## src/rtl/nco_pkg.sv

```systemverilog
// Shared types and constants for the multi-channel NCO phase generator.
package nco_pkg;

    typedef enum logic [1:0] {
        MODE_STOP    = 2'd0,
        MODE_RUN     = 2'd1,
        MODE_ONESHOT = 2'd2
    } mode_e;

    localparam logic [1:0] SEL_FTW  = 2'd0;
    localparam logic [1:0] SEL_OFS  = 2'd1;
    localparam logic [1:0] SEL_MODE = 2'd2;

endpackage

```

## src/rtl/nco_channel.sv

```systemverilog
// One NCO channel: phase accumulator, tuning word, offset, run mode,
// one-shot halt/done tracking and the registered LUT index.
module nco_channel
    import nco_pkg::*;
#(
    parameter int ACC_W = 32,
    parameter int IDX_W = 10
) (
    input  logic             clk,
    input  logic             rst_n,
    input  logic             i_sample_en,
    input  logic             i_sync,
    input  logic             i_we_ftw,
    input  logic             i_we_ofs,
    input  logic             i_we_mode,
    input  logic [ACC_W-1:0] i_cfg_data,
    output logic [IDX_W-1:0] o_index,
    output logic             o_wrap,
    output logic             o_done
);

    logic [ACC_W-1:0] r_acc;
    logic [ACC_W-1:0] r_ftw;
    logic [ACC_W-1:0] r_ofs;
    logic [1:0]       r_mode;
    logic             r_halted;
    logic             r_done;
    logic             r_wrap;
    logic [IDX_W-1:0] r_idx;

    logic             w_active;
    logic             w_oneshot;
    logic [ACC_W:0]   w_sum;
    logic             w_carry;
    logic             w_oneshot_end;
    logic [ACC_W-1:0] w_acc_next;
    logic [ACC_W-1:0] w_ofs_sum;
    logic             w_unused_lsb;

    assign w_oneshot     = (r_mode == MODE_ONESHOT);
    assign w_active      = ((r_mode == MODE_RUN) || w_oneshot) && !r_halted;
    assign w_sum         = {1'b0, r_acc} + {1'b0, r_ftw};
    assign w_carry       = w_sum[ACC_W];
    assign w_oneshot_end = w_active && w_oneshot && w_carry;

    // A finished one-shot parks at phase 0 rather than at the wrapped residue.
    assign w_acc_next = !w_active     ? r_acc :
                        w_oneshot_end ? '0    : w_sum[ACC_W-1:0];

    assign w_ofs_sum    = w_acc_next + r_ofs;
    assign w_unused_lsb = ^w_ofs_sum[ACC_W-IDX_W-1:0];

    always_ff @(posedge clk or negedge rst_n) begin
        if (!rst_n) begin
            r_acc    <= '0;
            r_ftw    <= '0;
            r_ofs    <= '0;
            r_mode   <= MODE_STOP;
            r_halted <= 1'b0;
            r_done   <= 1'b0;
            r_wrap   <= 1'b0;
            r_idx    <= '0;
        end else begin
            if (i_we_ftw)  r_ftw  <= i_cfg_data;
            if (i_we_ofs)  r_ofs  <= i_cfg_data;
            if (i_we_mode) r_mode <= i_cfg_data[1:0];

            if (i_sync) begin
                r_acc  <= '0;
                r_wrap <= 1'b0;
            end else if (i_sample_en) begin
                r_acc  <= w_acc_next;
                r_wrap <= w_active && w_carry;
                r_idx  <= w_ofs_sum[ACC_W-1 -: IDX_W];
            end else begin
                r_wrap <= 1'b0;
            end

            // A mode write re-arms the channel even if this same cycle finished it.
            if (i_we_mode || i_sync) begin
                r_halted <= 1'b0;
            end else if (i_sample_en && w_oneshot_end) begin
                r_halted <= 1'b1;
            end

            if (i_we_mode) begin
                r_done <= 1'b0;
            end else if (!i_sync && i_sample_en && w_oneshot_end) begin
                r_done <= 1'b1;
            end
        end
    end

    assign o_index = r_idx;
    assign o_wrap  = r_wrap;
    assign o_done  = r_done;

endmodule

```

## src/rtl/nco_phase_gen.sv

```systemverilog
// Multi-channel NCO phase generator: decodes configuration writes into
// per-channel enables and registers the shared phase_valid strobe.
module nco_phase_gen
    import nco_pkg::*;
#(
    parameter int ACC_W = 32,
    parameter int IDX_W = 10,
    parameter int NCH   = 2,
    parameter int CH_W  = (NCH > 1) ? $clog2(NCH) : 1
) (
    input  logic                 clk,
    input  logic                 rst_n,
    input  logic                 i_sample_en,
    input  logic                 i_sync,
    input  logic                 i_cfg_we,
    input  logic [CH_W-1:0]      i_cfg_ch,
    input  logic [1:0]           i_cfg_sel,
    input  logic [ACC_W-1:0]     i_cfg_data,
    output logic [NCH*IDX_W-1:0] o_phase_out,
    output logic                 o_phase_valid,
    output logic [NCH-1:0]       o_wrap,
    output logic [NCH-1:0]       o_done
);

    logic r_phase_valid;

    always_ff @(posedge clk or negedge rst_n) begin
        if (!rst_n) begin
            r_phase_valid <= 1'b0;
        end else begin
            r_phase_valid <= i_sample_en && !i_sync;
        end
    end

    assign o_phase_valid = r_phase_valid;

    // Channel numbers at or above NCH never match, so such writes are dropped.
    for (genvar g = 0; g < NCH; g++) begin : g_ch
        logic w_hit;

        assign w_hit = i_cfg_we && (i_cfg_ch == CH_W'(g));

        nco_channel #(
            .ACC_W (ACC_W),
            .IDX_W (IDX_W)
        ) u_ch (
            .clk         (clk),
            .rst_n       (rst_n),
            .i_sample_en (i_sample_en),
            .i_sync      (i_sync),
            .i_we_ftw    (w_hit && (i_cfg_sel == SEL_FTW)),
            .i_we_ofs    (w_hit && (i_cfg_sel == SEL_OFS)),
            .i_we_mode   (w_hit && (i_cfg_sel == SEL_MODE)),
            .i_cfg_data  (i_cfg_data),
            .o_index     (o_phase_out[g*IDX_W +: IDX_W]),
            .o_wrap      (o_wrap[g]),
            .o_done      (o_done[g])
        );
    end

endmodule
```

## config.mk

```make
export PLATFORM = asap7
export DESIGN_NAME = nco_phase_gen
export DESIGN_NICKNAME = d
export VERILOG_FILES = /design/src/rtl/nco_pkg.sv /design/src/rtl/nco_channel.sv /design/src/rtl/nco_phase_gen.sv
export SDC_FILE = /design/constraint.sdc
export NUM_CORES = 1
export LEC_CHECK = 0
export BUFFER_PORTS_ARGS = -buffer_cell BUFx2_ASAP7_75t_R
export CORE_MARGIN = 1
export CORE_UTILIZATION = 45
export CORNER = TC
export CTS_BUF_LIST = BUFx2_ASAP7_75t_R
export DETAILED_ROUTE_END_ITERATION = 8
export SYNTH_ARGS = -nofsm -noshare
export SYNTH_HDL_FRONTEND = slang
export SYNTH_HIERARCHICAL = 1
export SYNTH_MINIMUM_KEEP_SIZE = 0
export SYNTH_SLANG_ARGS = --single-unit
```

## constraint.sdc

```tcl
# times in ps, capacitances in fF
create_clock -name clk -period 1600 [get_ports clk]
set_clock_uncertainty 5 [all_clocks]
set_input_delay 80 -clock clk [delete_from_list [all_inputs] [get_ports clk]]
set_output_delay 80 -clock clk [all_outputs]
set_load 5 [all_outputs]
```

==> impl_metrics.toml <==
[status]
outcome = "finished clean"

[clock_network]
clkSinkCount = 223
cts.htree.levels = 2
cts.path.max_buffers = 3
cts_root_buf = "BUFx2"
cts_buffers = 43
insertion_delay_ps = 109
clkTransAtPathRegs_ps = 27
cts_tree = "built"
cts_setup_buffers = 0
cts_hold_buf = 51

[detailed_routing]
via_count = 25100
wl_per_cell_um = 2.82
route.detailed.drc = 0
drtIter0Drc = 595
ant_nets = 0
wl_um = 8490
viasPerCell = 8.32
dr.pass1.iters = 4

[worst_setup_path]
rr_worst_depth = 16
path_delay_family = "simple AND/OR/NAND/NOR gates"
critPathMaxFanout = 30
critPathBufInv = 0
crit_top_cell = "OA21x2"
r2r_start = "g_ch[0].u_ch/r_ftw[0]$_DFFE_PN0P_"
slowest_delay_ps = 79
r2r_end = "g_ch[0].u_ch/o_index[7]$_DFFE_PN0P_"
critPathKind = "reg -> reg"
worstPathCellList = "NOR2x1 > FAx1 > OAI21x1 > AO221x1 > AND3x1 > OA21x2 > OA21x2 > OA21x2 > AND2x2 > OA31x2 > OR2x2 > OR4x1 > OR5x1 > OA21x2 > NAND3x1 > AND4x1"
crit_path_end_kind = "flop"
worst-r2r-setup-slack_ps = 874
arrival_ps = 805
cp_slowest_cell = "DFFASRHQNx1"
cp_data_required_time_ps = 1680
start_kind = "flop"

[placed_design]
portBuffers = 64
dp_slack_ps = 888
place_congestion = 0.623
placed_cell_area_um2 = 331
dp_hpwl_um = 6370

[min_path]
hold_path_end = "g_ch[1].u_ch/r_ofs[20]$_DFFE_PN0P_"
min_from = "i_cfg_data[20]"
hold_class = "in -> reg"
holdPathStages = 3

[global_route]
overflow = 0
grt.total_usage_pct = 12.0
grt_pass1_wl_um = 12600
grt.busiest_layer = "M2"
grt_use_m2_pct = 30.3
grt_util_m4_pct = 2.65
grt_pass1_vias = 21600
grt_use_m3_pct = 23.7
grt_max_degree = 95

[pwr]
leakage_nw = 232
p_int_mw = 0.650
peakVddDrop_mv = 1.39
pwr-share-seq_pct = 20.7
p_sw_share_pct = 48.9
p_clk_share_pct = 8.3
p_switching_mw = 0.622
comb_power_share_pct = 71.0
p_per_area_nw_per_um2 = 3720

[cells_and_area]
syn2layout_area_growth_pct = 6.39
antenna_cells = 0
design_area_um2 = 342
nNetsFinal = 2783
drive_gt1_share_pct = 35.6

[sta]
worstMarginPinSlew_ps = 262
finalHoldViolCount = 0
rsz0062_at_grt = "no"
setup_viol = 0
finalWorstSetupSlack_ps = 874
report.final.slew_viol_count = 0
finalCriticalPeriod_ps = 726
period_share_pct = 45.3
max_freq_mhz = 1380
tns_ps = 0
slew_headroom_pct = 18.1

[synth]
synth_area_um2 = 322
async_reset_ff_share_pct = 100
yosysWarningCount = 34
yosysSeqAreaShare_pct = 26.3
syn_avg_cell_area_um2 = 0.129
ys_ff_latch = 223
syn-instance-count = 2493
ys.flop_type = "DFFASRHQNx1"
synth.distinct_cells = 46

[floorplan]
core.rowCount = 98
dieArea_um2 = 825
initial_core_util_pct = 45.6
core_area_um2 = 706
pin_count = 65
die_h_um = 28.7
die_x_um = 28.7

[run]
drv_cap = 0
-- sequential cells by signal, summed over array words and instances, names as in the netlist --
signal and count:
g_ch.u_ch/r_acc 64, g_ch.u_ch/r_ftw 64, g_ch.u_ch/r_ofs 64, g_ch.u_ch/o_index 20, g_ch.u_ch/r_mode 4, g_ch.u_ch/o_done 2, g_ch.u_ch/o_wrap 2, g_ch.u_ch/r_halted 2
o_phase_valid 1
-- layout make-up --
| type | count | area [um2] |
|---|---|---|
| clock buffers | 60 | 4.37 |
| clock inverters | 14 | 0.831 |
| flip-flops and latches | 223 | 84.5 |
| well taps | 246 | 7.17 |
| multi-input cells | 1936 | 217 |
| inverters | 163 | 7.17 |
| repair buffers | 151 | 11.4 |
| fillers | 3760 | 364 |
| tie cells | 223 | 9.75 |
-- stage by stage --
| stage | utilization, % | instances | hold WS (ps) | power, mW |
|---|---|---|---|---|
| 6_report | 48.5 | 3016 | 17.2 | 1.27 |
| 4_1_cts | 48.2 | 2993 | 0.112 | 1.27 |
| 3_3_place_gp | 47.0 | 2868 | 53.5 | 1.15 |
| 5_1_grt | 48.5 | 3016 | 1.34 | 1.32 |
| 2_1_floorplan | - | 2713 | 51.3 | 1.06 |
| 3_5_place_dp | 47.0 | 2868 | 54.0 | 1.16 |
-- worst max path at each step --
stage / startpoint / endpoint / slack, ps / cells past startpoint
6_report: g_ch[0].u_ch/r_ftw[0]$_DFFE_PN0P_ / g_ch[0].u_ch/o_index[7]$_DFFE_PN0P_ / 874 / 16
3_5_place_dp: g_ch[0].u_ch/r_ftw[0]$_DFFE_PN0P_ / g_ch[0].u_ch/o_index[7]$_DFFE_PN0P_ / 888 / 16
3_3_place_gp: g_ch[0].u_ch/r_ftw[0]$_DFFE_PN0P_ / g_ch[0].u_ch/o_index[7]$_DFFE_PN0P_ / 898 / 16
5_1_grt: g_ch[0].u_ch/r_ftw[0]$_DFFE_PN0P_ / g_ch[0].u_ch/o_index[7]$_DFFE_PN0P_ / 854 / 16
4_1_cts: g_ch[0].u_ch/r_ftw[0]$_DFFE_PN0P_ / g_ch[0].u_ch/o_index[7]$_DFFE_PN0P_ / 881 / 16
2_1_floorplan: g_ch[0].u_ch/r_ftw[0]$_DFFE_PN0P_ / g_ch[0].u_ch/o_index[7]$_DFFE_PN0P_ / 980 / 17
-- cell families (layout without fill, tap and decap cells) --
| logic type | count (synthesis) | after routing | share of synthesized area [%] |
|---|---|---|---|
| flip-flops | 223 | 223 | 26.3 |
| buffers and inverters | 331 | 388 | 6.24 |
| other | 3 | 223 | 0.0408 |
| adder cells (fa/ha/maj) | 64 | 64 | 2.66 |
| XOR/XNOR | 200 | 200 | 10.0 |
| AO/OA/AOI/OAI | 798 | 798 | 29.7 |
| AND/OR/NAND/NOR | 874 | 874 | 25.1 |
-- worst reg2reg max path, delay by kind of cell (launching register included) --
kind / cells / stage delay [ps]
flops: 1 / 79
fa+ha+maj: 1 / 46
simple gates: 8 / 313
compound gates: 7 / 260
-- power by group through the flow --
| stage | Combinational, mW | Clock [mW] | Sequential (mW) |
|---|---|---|---|
| 2_1_floorplan | 0.838 | 0 | 0.224 |
| 3_3_place_gp | 0.887 | 0 | 0.266 |
| 3_5_place_dp | 0.894 | 0 | 0.266 |
| 4_1_cts | 0.898 | 0.108 | 0.263 |
| 5_1_grt | 0.941 | 0.115 | 0.267 |
| 6_report | 0.903 | 0.106 | 0.263 |
-- cell usage after synthesis (all sizes together), types with 18 or more instances --
cell type  count  area, um2
INV          163       7.17
NOR2         207       18.1
OAI21         62       7.23
AO211         20       4.67
AO21         266       23.3
OR2           80       7.00
OR4           38       3.88
XOR2         104       16.7
NAND2        166       14.5
AOI211        38       6.65
XNOR2         96       15.5
OR3           74       6.47
AND4          64       6.59
DFFASRHQN    223       84.5
AO221         24       3.50
BUF          168       12.9
AOI21         50       5.83
OA21          92       9.39
OAI22         30       4.37
OA31          24       5.25
OA211        112       13.1
AND3          66       5.80
AND2         133       11.8
OA22          26       3.79
MAJ           62       8.14
AOI22         18       2.62
-- layout by cell type (no fill, tap or decap), types with 16 or more instances in the layout --
cell	count
AO21x1	266
OA22x2	26
AOI211x1	38
XOR2x2	104
DFFASRHQNx1	223
NAND3x1	16
AND3x1	64
BUFx2	195
AOI22x1	18
OAI21x1	62
OR2x2	80
NAND2x1	166
OA31x2	24
TIEHIx1	223
INVx2	16
OR3x1	74
OR4x1	38
AND2x2	131
OA211x2	112
NOR2x1	207
OA21x2	92
AND4x1	60
AOI21x1	50
AO221x1	24
OAI22x1	30
INVx1	160
AO211x2	20
MAJx2	62
XNOR2x2	88
-- per-layer routing --
metal / routed length, um / vias up
M7: 0 / -
M1: - / 9102
M2: 3410 / 14400
M6: 0 / 0
M4: 862 / 144
M5: 162 / 0
M3: 4050 / 1491
No activity file was read; power rests on OpenSTA's default activity.
